File: src/rtl/bcd_seq_conv_if.sv
// Start/busy/done handshake bundle for the sequential binary-to-BCD converter.
// Handshake: the requester raises start with bin valid; the converter accepts
// only while idle (busy=0). busy stays high until the one-cycle done pulse,
// during which bcd/overflow are already valid and then held until the next done.
interface bcd_seq_conv_if #(
  parameter int BIN_W  = 8,
  parameter int DIGITS = 3
);
  logic                  start;
  logic [BIN_W-1:0]      bin;
  logic                  busy;
  logic                  done;
  logic [4*DIGITS-1:0]   bcd;
  logic                  overflow;

  modport master (
    output start, bin,
    input  busy, done, bcd, overflow
  );

  modport slave (
    input  start, bin,
    output busy, done, bcd, overflow
  );
endinterface

File: src/rtl/bcd_seq_conv.sv
// Sequential double-dabble converter: one operand bit per clock, MSB first.
// Result registers only change on the edge entering DONE, so bcd/overflow
// never show partial values. Bits lost off the top digit raise overflow.
module bcd_seq_conv #(
  parameter int BIN_W  = 8,
  parameter int DIGITS = 3
) (
  input  logic               clk,
  input  logic               rst,
  bcd_seq_conv_if.slave      bus,
  output logic [1:0]         dbg_state
);

  localparam int BW = 4 * DIGITS;
  localparam int CW = $clog2(BIN_W + 1);

  typedef enum logic [1:0] {
    IDLE  = 2'd0,
    SHIFT = 2'd1,
    DONE  = 2'd2
  } state_t;

  state_t           state, state_nxt;
  logic [BIN_W-1:0] sh_q, sh_nxt;
  logic [BW-1:0]    acc_q, acc_nxt, corr;
  logic             ovf_acc_q, carry_out;
  logic [CW-1:0]    cnt_q;
  logic [BW-1:0]    bcd_q;
  logic             ovf_q;
  logic             last_step;

  // Per-digit add-3 correction ahead of the shift (4-bit, no inter-digit carry).
  for (genvar d = 0; d < DIGITS; d++) begin : g_dig
    assign corr[4*d +: 4] = (acc_q[4*d +: 4] >= 4'd5) ? acc_q[4*d +: 4] + 4'd3
                                                       : acc_q[4*d +: 4];
  end

  // Shift {digits, operand} left by one; the top digit's MSB falls out.
  assign carry_out          = corr[BW-1];
  assign {acc_nxt, sh_nxt}  = {corr[BW-2:0], sh_q, 1'b0};
  assign last_step          = (state == SHIFT) && (cnt_q == CW'(1));

  // State register.
  always_ff @(posedge clk) begin
    if (rst) state <= IDLE;
    else     state <= state_nxt;
  end

  // Next-state logic.
  always_comb begin
    state_nxt = state;
    case (state)
      IDLE:    if (bus.start) state_nxt = SHIFT;
      SHIFT:   if (last_step) state_nxt = DONE;
      DONE:    state_nxt = IDLE;
      default: state_nxt = IDLE;
    endcase
  end

  // Handshake outputs decoded from state.
  always_comb begin
    bus.busy  = (state != IDLE);
    bus.done  = (state == DONE);
    dbg_state = state;
  end

  // Datapath: load on accept, correct-then-shift per bit, publish on last step.
  always_ff @(posedge clk) begin
    if (rst) begin
      sh_q      <= '0;
      acc_q     <= '0;
      ovf_acc_q <= 1'b0;
      cnt_q     <= '0;
      bcd_q     <= '0;
      ovf_q     <= 1'b0;
    end else begin
      case (state)
        IDLE: begin
          if (bus.start) begin
            sh_q      <= bus.bin;
            acc_q     <= '0;
            ovf_acc_q <= 1'b0;
            cnt_q     <= CW'(BIN_W);
          end
        end
        SHIFT: begin
          sh_q      <= sh_nxt;
          acc_q     <= acc_nxt;
          ovf_acc_q <= ovf_acc_q | carry_out;
          cnt_q     <= cnt_q - CW'(1);
          if (last_step) begin
            bcd_q <= acc_nxt;
            ovf_q <= ovf_acc_q | carry_out;
          end
        end
        default: ;
      endcase
    end
  end

  // Published result.
  always_comb begin
    bus.bcd      = bcd_q;
    bus.overflow = ovf_q;
  end

endmodule

File: src/flat_wrapper.sv
// flat-port wrapper written by rule: the top's interface ports become plain ports
module bcd_seq_conv_flat 
#(
  parameter int BIN_W  = 8,
  parameter int DIGITS = 3
)
  (clk, rst, dbg_state, bus_start, bus_bin, bus_busy, bus_done, bus_bcd, bus_overflow);
  bcd_seq_conv_if #(.BIN_W(BIN_W), .DIGITS(DIGITS)) bus_i ();
  input  logic clk;
  input  logic rst;
  output logic [1:0] dbg_state;
  input wire logic [$bits(bus_i.start)-1:0] bus_start;
  input wire logic [$bits(bus_i.bin)-1:0] bus_bin;
  output wire logic [$bits(bus_i.busy)-1:0] bus_busy;
  output wire logic [$bits(bus_i.done)-1:0] bus_done;
  output wire logic [$bits(bus_i.bcd)-1:0] bus_bcd;
  output wire logic [$bits(bus_i.overflow)-1:0] bus_overflow;
  assign bus_i.start = bus_start;
  assign bus_i.bin = bus_bin;
  assign bus_busy = bus_i.busy;
  assign bus_done = bus_i.done;
  assign bus_bcd = bus_i.bcd;
  assign bus_overflow = bus_i.overflow;
  bcd_seq_conv #(.BIN_W(BIN_W), .DIGITS(DIGITS)) u_core (.clk(clk), .rst(rst), .bus(bus_i), .dbg_state(dbg_state));
endmodule
File: config.mk
export PLATFORM = asap7
export DESIGN_NAME = bcd_seq_conv_flat
export DESIGN_NICKNAME = d
export VERILOG_FILES = /design/src/rtl/bcd_seq_conv_if.sv /design/src/rtl/bcd_seq_conv.sv /design/src/flat_wrapper.sv
export SDC_FILE = /design/constraint.sdc
export NUM_CORES = 1
export LEC_CHECK = 0
export BUFFER_PORTS_ARGS = -buffer_cell BUFx2_ASAP7_75t_R
export CORE_UTILIZATION = 57
export CORNER = BC
export DETAILED_ROUTE_END_ITERATION = 8
export MAX_ROUTING_LAYER = M5
export PLACE_DENSITY = 0.8
export SYNTH_ARGS = -nofsm -noshare
export SYNTH_HDL_FRONTEND = slang
export SYNTH_SLANG_ARGS = --single-unit
File: constraint.sdc
# times in ps, capacitances in fF
create_clock -name clk -period 230 [get_ports clk]
set_input_delay 69 -clock clk [delete_from_list [all_inputs] [get_ports clk]]
set_output_delay 69 -clock clk [all_outputs]
set_load 2 [all_outputs]
==> results of run 1 <==
through the flow:
stage                     total power, uW  utilization, %  worst slack [ps]  hold slack (ps)
final                                 507            65.9              16.4             41.3
after global routing                  520            65.9              10.2             41.1
after CTS                             509            65.9              14.7             41.5
after detailed placement              377            64.6              42.9             40.3
after global placement                377            64.6              43.5             40.6
after floorplan                       369               -              44.3             39.0
worst max-delay path by stage:
| stage | from | endpoint | slack, ps | cells after the start |
|---|---|---|---|---|
| 6_report | u_core.dbg_state[0] | bus_done | 16 | 3 |
| 4_1_cts | u_core.dbg_state[0] | bus_done | 15 | 3 |
| 3_5_place_dp | bus_start | u_core.sh_q[6] | 43 | 4 |
| 5_1_grt | u_core.dbg_state[0] | bus_done | 10 | 3 |
| 2_1_floorplan | bus_start | u_core.sh_q[0] | 44 | 5 |
| 3_3_place_gp | bus_start | u_core.sh_q[6] | 44 | 4 |
layer usage:
| metal | vias up | global-route usage, % |
|---|---|---|
| M6 | 0 | - |
| M4 | 28 | 2.20 |
| M3 | 88 | 14.1 |
| M1 | 856 | - |
| M2 | 1134 | 17.1 |
| M7 | - | - |
| M5 | 0 | 2.84 |
worst max-delay path, stage by stage (launching register included):
cell	delay, ps
DFFHQNx1_ASAP7_75t_R	46
BUFx3_ASAP7_75t_R	25
AND2x2_ASAP7_75t_R	19
BUFx2_ASAP7_75t_R	15
Yosys cell counts (2+ instances only):
master                count  area share [%]
OA211x2_ASAP7_75t_R      11             4.2
INVx1_ASAP7_75t_R        34             4.9
NAND2x1_ASAP7_75t_R      31             8.9
AOI21x1_ASAP7_75t_R      20             7.7
AND2x2_ASAP7_75t_R       10             2.9
OR3x1_ASAP7_75t_R         3            0.86
OAI21x1_ASAP7_75t_R       2            0.77
OR2x2_ASAP7_75t_R         3            0.86
OAI22x1_ASAP7_75t_R       5             2.4
BUFx3_ASAP7_75t_R         3            0.86
AO21x1_ASAP7_75t_R       26             7.5
AO221x1_ASAP7_75t_R       4             1.9
BUFx6f_ASAP7_75t_R        4             1.9
DFFHQNx1_ASAP7_75t_R     40              38
AO32x1_ASAP7_75t_R        3             1.2
OA21x2_ASAP7_75t_R        7             2.4
BUFx2_ASAP7_75t_R         7             1.7
AND3x1_ASAP7_75t_R        9             2.6
NOR2x1_ASAP7_75t_R        6             1.7
XNOR2x2_ASAP7_75t_R       3             1.6
logic make-up after synthesis:
logic type | synth area share [%]
AOI/OAI and AO/OA | 30.2
buffers and inverters | 10.7
DFF | 38.4
xor gates and xnor gates | 1.59
and+or+nand+nor | 19.1
layout by cell type, fill, tap and decap left out, types with 3 or more instances in the layout:
| cell type | count |
|---|---|
| AND2x2_ASAP7_75t_R | 10 |
| OA211x2_ASAP7_75t_R | 11 |
| AND3x1_ASAP7_75t_R | 9 |
| OR3x1_ASAP7_75t_R | 3 |
| BUFx2_ASAP7_75t_R | 32 |
| OA21x2_ASAP7_75t_R | 7 |
| AO21x1_ASAP7_75t_R | 26 |
| NOR2x1_ASAP7_75t_R | 6 |
| INVx1_ASAP7_75t_R | 34 |
| AO32x1_ASAP7_75t_R | 3 |
| AO221x1_ASAP7_75t_R | 4 |
| XNOR2x2_ASAP7_75t_R | 3 |
| DFFHQNx1_ASAP7_75t_R | 40 |
| OAI22x1_ASAP7_75t_R | 5 |
| OR2x2_ASAP7_75t_R | 3 |
| NAND2x1_ASAP7_75t_R | 31 |
| BUFx3_ASAP7_75t_R | 7 |
| AOI21x1_ASAP7_75t_R | 20 |
final cells by class:
cell class | count | area, um^2 | share of cell area (%)
multi-input combinational | 150 | 15.4 | 46.1
sequential | 40 | 11.7 | 34.8
timing repair buffer | 34 | 2.58 | 7.71
inverter | 36 | 1.63 | 4.88
tap | 52 | 1.52 | 4.53
clock buffer | 7 | 0.598 | 1.78
clock inverter | 1 | 0.0729 | 0.218
sequential cells by signal, indices dropped and copies added, names as in the netlist:
name                 flops
u_core.ovf_acc_q         1
u_core.acc_q            12
u_core.sh_q              8
u_core.cnt_q             4
u_core.bus.overflow      1
u_core.bus.bcd          12
u_core.dbg_state         2
where the power goes:
group	switching (uW)	internal, uW
clock network	87.1	52.7
registers	10.3	275
logic	46.2	35.5
==> run summary, run 1 <==
The run finished with clean final reports. The clock transition time at the flip-flop clock pins of the worst setup and hold paths is 26 ps. In this run the most critical hold path is launched from u_core.sh_q[6]. The path type of the worst setup path was reg -> out.

In this run the worst path has a maximum fanout of 8. After the last flow step, the layout net total stands at 278. Including well taps, the total number of placed cells is 312. The top layer used by detailed routing was M5. The clock passes through at most 2 buffers. For the number of filler instances in the final layout, the log shows 276.

Most used flip-flop cell after synthesis: DFFHQNx1_ASAP7_75t_R. A synthesized cell averages 0.126 um^2. Sequential elements use 38.4% of the synthesized area.

Hold path endpoint: u_core.sh_q[6]. The tools report the reg2reg setup slack as 62 ps. Gates resized during post-CTS repair numbered 0. The wire length after detailed routing came out at 491 um. Headroom to the max-slew limit came out at 76.6%. The number of global-route vias before repair is 1953, and the power density over the cells is 15100 nW/um^2. The final critical path takes up 92.9% of the cycle. The reported leakage power was 0.0202 uW; the time the worst path needs with I/O delays and setup was 214 ps. The tools report the count of different cell masters after synthesis as 30.

The run gives 59.7% as the initial core utilization. The finished layout holds 320 standard cells, fillers aside. The detail route stage leaves a number of antenna-violating nets equal to 0. In the detailed route, the total length drawn on M3 is 229 um. Dividing the detail-routed wire length by the instance count gives 1.53 um.

The clock sink count is 40. The number of nets produced by synthesis came out at 252. After clock tree synthesis, the setup repair step added 0 buffers. Setup violations remaining at the end of the flow were counted as 0. Max-cap violations in this run came to 0.

For the pin with the worst max-slew slack, the measured transition is 75.0 ps. IR analysis of the VDD net gives a maximum drop of 3.11 mV. After detailed routing, the number of remaining DRC violations is 0.

Counting flops and latches in the post-synthesis netlist gives 40. The worst hold path depth was 1; the maximum number of pins on one net before global-route repair was 17. The repair_antennas step left the layout with diodes totalling 0. M2 layer wirelength in the final routing: 213 um. The clock insertion delay at the later pin of the skew report was 39 ps; the area enclosed by the die boundary was 86.4 um^2. The number of vias per cell is 6.58.

Measured along the y axis, the die boundary spans 9.30 um. For this run the aggregate overflow at the end of global routing stands at 0. Endpoint of the lowest-slack register-to-register path: u_core.bus.bcd[11]. The pre-antenna-repair detailed-routing pass consisted of 3 iterations.

In this run the worst hold path is classified as reg -> reg. The tools report the wire length on M4 as 31 um. In the synthesized netlist the async set-or-reset flop fraction comes to 0%.

The floorplan die width is 9.30 um. Share of final-layout standard cells stronger than drive strength 1: 29.9%. For the yosys synthesis warning count, the log shows 1.

The global-route usage over all layers is 9.65%, and the area added between synthesis and finish is 10.4%. Once placement finished, the instance area stood at 32.8 um^2. Port buffering added 27 buffers. The worst register-to-register path has a depth of 5. Pin placement for this block handled 28 I/O pins. The tools report the total negative slack for setup checks as 0 ps. For the maximum level of the CTS H-tree, the log shows 2. The tools report the final setup skew as 3.31 ps. The worst setup path is launched from a flop. CTS placed an instance of BUFx2_ASAP7_75t_R at the clock tree root. For this design, the CTS-stage hold fixing added 0 buffers. In this run, the number of DRC markers left after iteration 0 of detailed routing was 28.

The floorplan core area was 50.8 um^2; the global-route wire length before repair was 833 um. STA puts the critical path data arrival time at 145 ps. Counting the buffers created by CTS gives 5. The maximum clock rate came out at 4.68 GHz. The required time of the critical path was 161 ps.

Setup repair after global routing left no endpoint under its margin. The logs give 348 um for the detailed-placement wirelength estimate and 0.549 for the placer's final routability congestion estimate. The run gives 30.3 um^2 as the post-synthesis instance area. The synthesized netlist cell count came out at 241.

TritonCTS built the clock tree. The routed layout has 2106 vias. The startpoint identified for the worst register-to-register timing path is u_core.cnt_q[2]. The final count of pins violating max slew was 0. The total non-filler cell area in the finished layout was 33.5 um^2.

The number of rows created at floorplan was 26; the hold violation total from the final report was 0. The worst setup path is captured at an output port.
No activity file was read; power rests on OpenSTA's default activity.
==> run 2, diff against run 1 <==
--- a/config.mk
+++ b/config.mk
@@ -5,12 +5,13 @@
 export SDC_FILE = /design/constraint.sdc
 export NUM_CORES = 1
 export LEC_CHECK = 0
+export ABC_AREA = 1
 export BUFFER_PORTS_ARGS = -buffer_cell BUFx2_ASAP7_75t_R
 export CORE_UTILIZATION = 57
 export CORNER = BC
 export DETAILED_ROUTE_END_ITERATION = 8
 export MAX_ROUTING_LAYER = M5
-export PLACE_DENSITY = 0.8
+export PLACE_DENSITY = 0.79
 export SYNTH_ARGS = -nofsm -noshare
 export SYNTH_HDL_FRONTEND = slang
 export SYNTH_SLANG_ARGS = --single-unit
==> run 2 against run 1 <==
Against the previous run:
- sequential share of layout area shrank 2.1 points
- first-iteration DRC count shrank 32%
- flip-flop and latch count is the same
- global-route usage shrank 0.24 points
- die area grew 6.0%
- critical endpoint is now bus_busy
- non-clock buffer count shrank 2
- power grew 0.74%
- critical path depth is the same
- count of clock-buffer cells in the layout is the same
- setup slack lost 1.1 ps
- register-to-register slack lost 20 ps
- combinational power grew 4.0%
- highest routed layer unchanged
==> run summary, run 2 <==
Global routing used 9.42% of the available tracks across all layers. Area added between synthesis and finish: 8.97%. DFFHQNx1_ASAP7_75t_R takes more of the synthesized area than any other cell.

The tools report the number of buffers between clock root and the deepest sink as 2. The nature of the critical path endpoint is an output port. Entering global routing, the biggest net connects 28 pins. For this configuration, the core starts out at a cell density of 59.7%.

Averaged over all synthesized cells, the footprint is 0.127 um^2. The most used flip-flop cell after synthesis was DFFHQNx1_ASAP7_75t_R. The repair_antennas step left the layout with diodes totalling 0.

For the global-route wire length before repair, the log shows 829 um. The worst pin sits at a relative slew slack of 66.5%. Total power for the finished layout comes to 511 uW. Max-cap violations in this run came to 0. After synthesis, the largest area contributor takes up 35.7% of total cell area. Sequential elements use 35.7% of the synthesized area. After detailed routing, the average wire length per cell comes to 1.45 um. The final layout contains routed wiring with a total length of 483 um. Endpoint arrival time on the critical path: 146 ps. For the worst-skew pair, the clock arrives at the later sink with an insertion delay of 40 ps. In this run the standard cell core region covers 54.7 um^2.

The congestion estimate from routability-driven global placement came to 0.540. The logs give 1928 for the number of global-route vias before repair and 0 for the hold violation total from the final report. The run gives 268 as the number of nets produced by synthesis. The filler cells instantiated in the layout total 319. The tools report the number of remaining DRC errors as 0.

The flow ran to the end, and the final reports show no timing, DRC or antenna violations. The tools report the yosys synthesis warning count as 1. Excluding fillers, the count of instances in the completed layout stands at 333. The share of final-layout standard cells stronger than drive strength 1 was 24.0%; the detailed-placement wirelength estimate was 355 um.

The commonest cells after synthesis are AOI21x1_ASAP7_75t_R, DFFHQNx1_ASAP7_75t_R, INVx1_ASAP7_75t_R. After layout, the minimum clock period comes to 215 ps. For the pin with the worst max-slew slack, the measured transition is 107 ps.

AOI21x1_ASAP7_75t_R is the most common cell in the netlist. The worst hold path belongs to the class in -> reg. The final net count is 289. The most common cell after layout, fill and taps aside is AOI21x1_ASAP7_75t_R. In this run the tool buffered the top-level ports with 27 buffer cells. For the synthesized netlist cell count, the log shows 257. In this run the clock root is driven by a BUFx2_ASAP7_75t_R. Across all register-to-register paths, the minimum setup slack is 41 ps.

The utilization of the core after routing is 65.0%. The number of cells upsized or downsized after cts came out at 0. Setup repair after global routing left no endpoint under its margin. The total I/O pin count is 28. The tools report the category of the worst setup path launch point as a flop. Yosys attributes the largest share of cell area to DFFHQNx1_ASAP7_75t_R, AOI21x1_ASAP7_75t_R, NAND2x1_ASAP7_75t_R, OAI21x1_ASAP7_75t_R, INVx1_ASAP7_75t_R. Summed over all cells, the static leakage comes to 0.0207 uW.

The count of different cell masters after synthesis was 24; the post-synthesis instance area was 32.7 um^2. The path type of the worst setup path was reg -> out. Derived from the worst setup path, the maximum achievable clock frequency is 4.66 GHz.

The clock sink count was 40. Counting flops with an async set or reset pin after synthesis yields a share of 0%. Once detail routing completed, the nets flagged for antenna violations numbered 0. The total CTS buffers is 5, and the final clock period utilization by the worst path is 93.3%. The tools report the total setup violations reported at the end of the flow as 0. Clock skew on the completed layout was measured at 3.58 ps.

For the number of vias in the routed layout, the log shows 2050. The tools report the placed cell count as 325. TritonCTS built the clock tree. Counting flops and latches in the post-synthesis netlist gives 40. The post-route worst hold slack was 38.0 ps. Along the worst path, the maximum fanout reaches 6. The floorplan step set the die height to 9.57 um. After clock tree synthesis, the clock-pin slew on the worst setup and hold paths is 28 ps.

The die covers 91.6 um^2. For this run, the detailed router's first-pass iteration total came to 2. The tools report the global-route congestion overflow total as 0. The maximum level of the CTS H-tree was 2. The floorplan has 27 rows. The number of vias per cell is 6.16, and the total negative slack for setup checks is 0 ps. The run gives 0 as the number of hold buffers added after cts.

The final count of pins violating max slew came out at 0. First-iteration detailed-routing DRC count: 19. The run gives 3.20 mV as the peak ir drop on the vdd network. The power density over the cells is 14300 nW/um^2. The number of setup buffers added after CTS is 0.

The required time of the critical path is 161 ps. The floorplan die width works out to 9.57 um. The top cell types in the final layout, fill and taps aside, are AOI21x1_ASAP7_75t_R, DFFHQNx1_ASAP7_75t_R, INVx1_ASAP7_75t_R.
==> run 2: cell count changes after synthesis, sizes merged, moves of 5 or more <==
cell,previous run,this run
XOR2,0,6
OAI21,2,15
AND2,10,2
AOI21,20,44
OAI22,5,0
NOR3,0,6
NOR2,7,21
OA211,11,0
AOI22,1,6
AO21,26,10
AND3,10,1
==> run 2: worst paths after layout <==
kind	start	endpoint	depth (start not counted)
max	u_core.dbg_state[1]	bus_busy	3
min	bus_bin[0]	u_core.sh_q[0]	3
max reg2reg	u_core.dbg_state[1]	u_core.bus.bcd[11]	5
min reg2reg	u_core.bus.bcd[8]	u_core.bus.bcd[8]	2
==> run 2: final cells by class <==
class	count	area [um^2]	share of cell area, %
clock inverter	1	0.0729	0.205
inverter	40	1.84	5.16
tap	54	1.57	4.42
timing repair buffer	32	2.46	6.92
multi-input combinational	159	17.4	48.8
clock buffer	7	0.598	1.68
sequential	40	11.7	32.8
==> run 2: per-layer routing <==
metal,wire length (um),track usage (%)
M7,0,-
M2,208,16.4
M4,29,2.76
M5,17,2.59
M3,227,13.6
M6,0,-
==> run 2: critical path: stages, from the launching register on <==
cell and delay, ps:
DFFHQNx1_ASAP7_75t_R 63, AND2x2_ASAP7_75t_R 23, INVx1_ASAP7_75t_R 5, BUFx2_ASAP7_75t_R 15
==> run 2: cells by family (layout without fill, tap and decap cells) <==
| logic type | Yosys count | after routing | share of synthesized area [%] |
|---|---|---|---|
| AO/OA/AOI/OAI | 83 | 83 | 29.1 |
| XOR/XNOR | 6 | 6 | 2.95 |
| buffers and inverters | 58 | 80 | 11.1 |
| flip-flops | 40 | 40 | 35.7 |
| AND/OR/NAND/NOR | 70 | 70 | 21.2 |
==> run 2: where the power goes <==
part           switching, uW  total [uW]  internal, uW
clock network           90.7         143          52.7
logic                   54.4        85.0          30.6
registers               8.99         282           273
total                    154         511           357
==> run 2: through the flow <==
step	instance area (um^2)	setup WS, ps
after floorplan	32.7	57.1
after global placement	34.9	43.1
after detailed placement	34.9	38.9
after CTS	35.6	13.9
after global routing	35.6	9.32
final	35.6	15.3
==> run 3, diff against run 2 <==
--- a/config.mk
+++ b/config.mk
@@ -6,12 +6,12 @@
 export NUM_CORES = 1
 export LEC_CHECK = 0
 export ABC_AREA = 1
-export BUFFER_PORTS_ARGS = -buffer_cell BUFx2_ASAP7_75t_R
 export CORE_UTILIZATION = 57
 export CORNER = BC
 export DETAILED_ROUTE_END_ITERATION = 8
+export DONT_BUFFER_PORTS = 1
 export MAX_ROUTING_LAYER = M5
-export PLACE_DENSITY = 0.79
+export PLACE_DENSITY = 0.75
 export SYNTH_ARGS = -nofsm -noshare
 export SYNTH_HDL_FRONTEND = slang
 export SYNTH_SLANG_ARGS = --single-unit
==> constraint.sdc (replaced) <==
# times in ps, capacitances in fF
create_clock -name clk -period 232 [get_ports clk]
set_input_delay 69.6 -clock clk [delete_from_list [all_inputs] [get_ports clk]]
set_output_delay 69.6 -clock clk [all_outputs]
set_load 2 [all_outputs]
==> run 3 against run 2 <==
Against the previous run:
- hold slack lost 14 ps
- via count decreased by 6.0%
- sequential power about the same
- clock power rose by 3%
- largest power group unchanged
- non-clock buffer count is 30 lower
- cell area down 6.3%
- flip-flop and latch count stayed put
- register-to-register slack improved by 2 ps
- highest routed layer unchanged
==> run summary, run 3 (synthesis results as in run 2) <==
The flow ran to the end, and the final reports show no timing, DRC or antenna violations. The global-route usage over all layers is 8.79%. The placed cell count is 295, and the required time of the critical path is 162 ps. The quantity of I/O buffers inserted on ports works out to 0. For the hold violation total from the final report, the log shows 0.

The tools report the clock tree root driver cell as BUFx2_ASAP7_75t_R. Counting I/O delays and the setup requirement, the final critical path takes 205 ps. The final setup skew is 3.33 ps. The most common cell after layout, fill and taps aside is AOI21x1_ASAP7_75t_R. The tools report the number of buffers between clock root and the deepest sink as 2.

Counting every sink on the clock net gives 40. The logs give 13.0% for the M3 track demand over resource in global routing and 1805 for the number of global-route vias before repair. The M2 routing resource usage after global routing was 14.6%. Clock insertion delay at the later pin of the skew report: 39 ps. The floorplan step defined a die boundary enclosing 91.6 um^2. The utilization of the core after routing was 61.0%. For this design the ratio of total power to cell area is 14800 nW/um^2. Final hold analysis gives a worst-case slack of 23.5 ps. TritonCTS built the clock tree. The repair_antennas step left the layout with diodes totalling 0. The total I/O pin count was 28. Peak ir drop on the vdd network: 2.78 mV.

After global routing, the most crowded layer is M2. In this run the vertical extent of the chip is 9.57 um. The startpoint of the worst setup timing path is u_core.dbg_state[1]. Once the floorplan was initialized, standard cells occupied 59.7% of the core.

Final instance count without filler cells: 302. Setup violations remaining at the end of the flow were counted as 0. For this run, global-route usage on M4 was measured as 2.89%. The number of vias per cell works out to 6.38.

Measured against its own limit, the worst slew margin works out to 77.1%. Entering global routing, the biggest net connects 41 pins. The worst register-to-register path begins at u_core.dbg_state[1].

The die is 9.57 um wide. The global-route wire length before repair was 785 um; the worst setup slack after layout was 27.4 ps. The detail-routed net length per standard cell is 1.52 um.

Setup total negative slack on the finished layout was measured at 0 ps. For this design the static power due to leakage is 0.0190 uW. The logs give 54.7 um^2 for the floorplan core area and 0 for the number of max-cap violations. The critical path is of the reg -> out type.

The number of rows created at floorplan is 27, and the worst setup slack before clock tree synthesis is 41.2 ps. Data arrives at the worst endpoint at 135 ps. In the final layout, the share of cells above drive strength 1 is 14.5%. Setup repair after global routing left no endpoint under its margin. The category of the worst setup path launch point was a flop. The logs give 0 for the global-route congestion overflow total and 2 for the detailed-router iteration count before antenna repair. STA classifies the critical path endpoint as an output port.

In this run the post-CTS setup repair buffer count came out at 0. The detailed-placement wirelength estimate is 323 um, and the clock transition time at the flip-flop clock pins of the worst setup and hold paths is 27 ps. The H-tree was split into 2 levels. The origin of the worst min-delay path is rst. The final net count is 259, and the number of remaining DRC errors is 0. The actual slew at the worst max-slew pin was 73.2 ps.

In this run, CTS created clock tree buffers numbering 5. The run gives 1927 as the number of vias in the routed layout. Leaving out fill and tap cells, the most frequent cells in the layout are AOI21x1_ASAP7_75t_R, DFFHQNx1_ASAP7_75t_R, INVx1_ASAP7_75t_R. The wire length after detailed routing was 458 um; the number of cells upsized or downsized after cts was 0. Buffers inserted to repair hold after CTS numbered 0. The final count of pins violating max slew is 0, and the first-iteration detailed-routing DRC count is 46. For this run, the top clock speed supported by timing is 4.89 GHz. In the finished design, the share of the clock period the worst path needs comes to 88.2%.

From synthesis to final layout, the design area changed by 2.14%. Once detail routing completed, the nets flagged for antenna violations numbered 0. Of all nets on the critical path, the largest fanout is 6. The class of the tightest hold or removal check is in -> reg. At the end of routability-driven placement, the weighted congestion stood at 0.559.
==> run 3: cell types whose count changed in the layout (fill, tap and decap cells not counted) <==
cell	delta
BUFx12_ASAP7_75t_R	+1
BUFx2_ASAP7_75t_R	-26
BUFx3_ASAP7_75t_R	-3
BUFx4f_ASAP7_75t_R	-2
INVx3_ASAP7_75t_R	-1
==> run 3: final timing paths <==
path	endpoint	slack, ps	depth (start not counted)
worst max-delay path	bus_busy	27	2
worst min-delay path	u_core.sh_q[2]	24	1
worst max register to register	u_core.bus.bcd[11]	44	5
worst min register to register	u_core.bus.bcd[4]	46	2
==> run 3: worst max-delay path, stage by stage (launching register included) <==
cell and delay, ps:
DFFHQNx1_ASAP7_75t_R 62, AND2x2_ASAP7_75t_R 24, INVx1_ASAP7_75t_R 10
==> run 3: layout make-up <==
cell class / count / area (um^2)
Fill cell: 292 / 21.4
Clock buffer: 7 / 0.671
Sequential cell: 40 / 11.7
Inverter: 40 / 1.84
Timing Repair Buffer: 2 / 0.233
Tap cell: 54 / 1.57
Multi-Input combinational cell: 159 / 17.4
==> run 3: per-layer routing <==
metal  wire, um  part of all wire [%]
M7            0                     0
M6            0                     0
M5           20                   4.4
M4           37                   8.1
M3          212                    46
M2          187                    41
==> run 3: report_power, final <==
group	switching (uW)	internal, uW	total, uW	leakage (uW)
combinational	44.7	23.6	68.3	0.0120
sequential	9.08	271	280	0.00655
clock	83.0	63.8	147	0.000489
total	137	358	495	0.0190
==> run 3: per-stage QoR <==
step,total power [uW],instance area [um^2]
finish,495,33.4
global route,507,33.4
CTS,497,33.4
detailed placement,359,32.7
global placement,359,32.7
floorplan,363,32.7
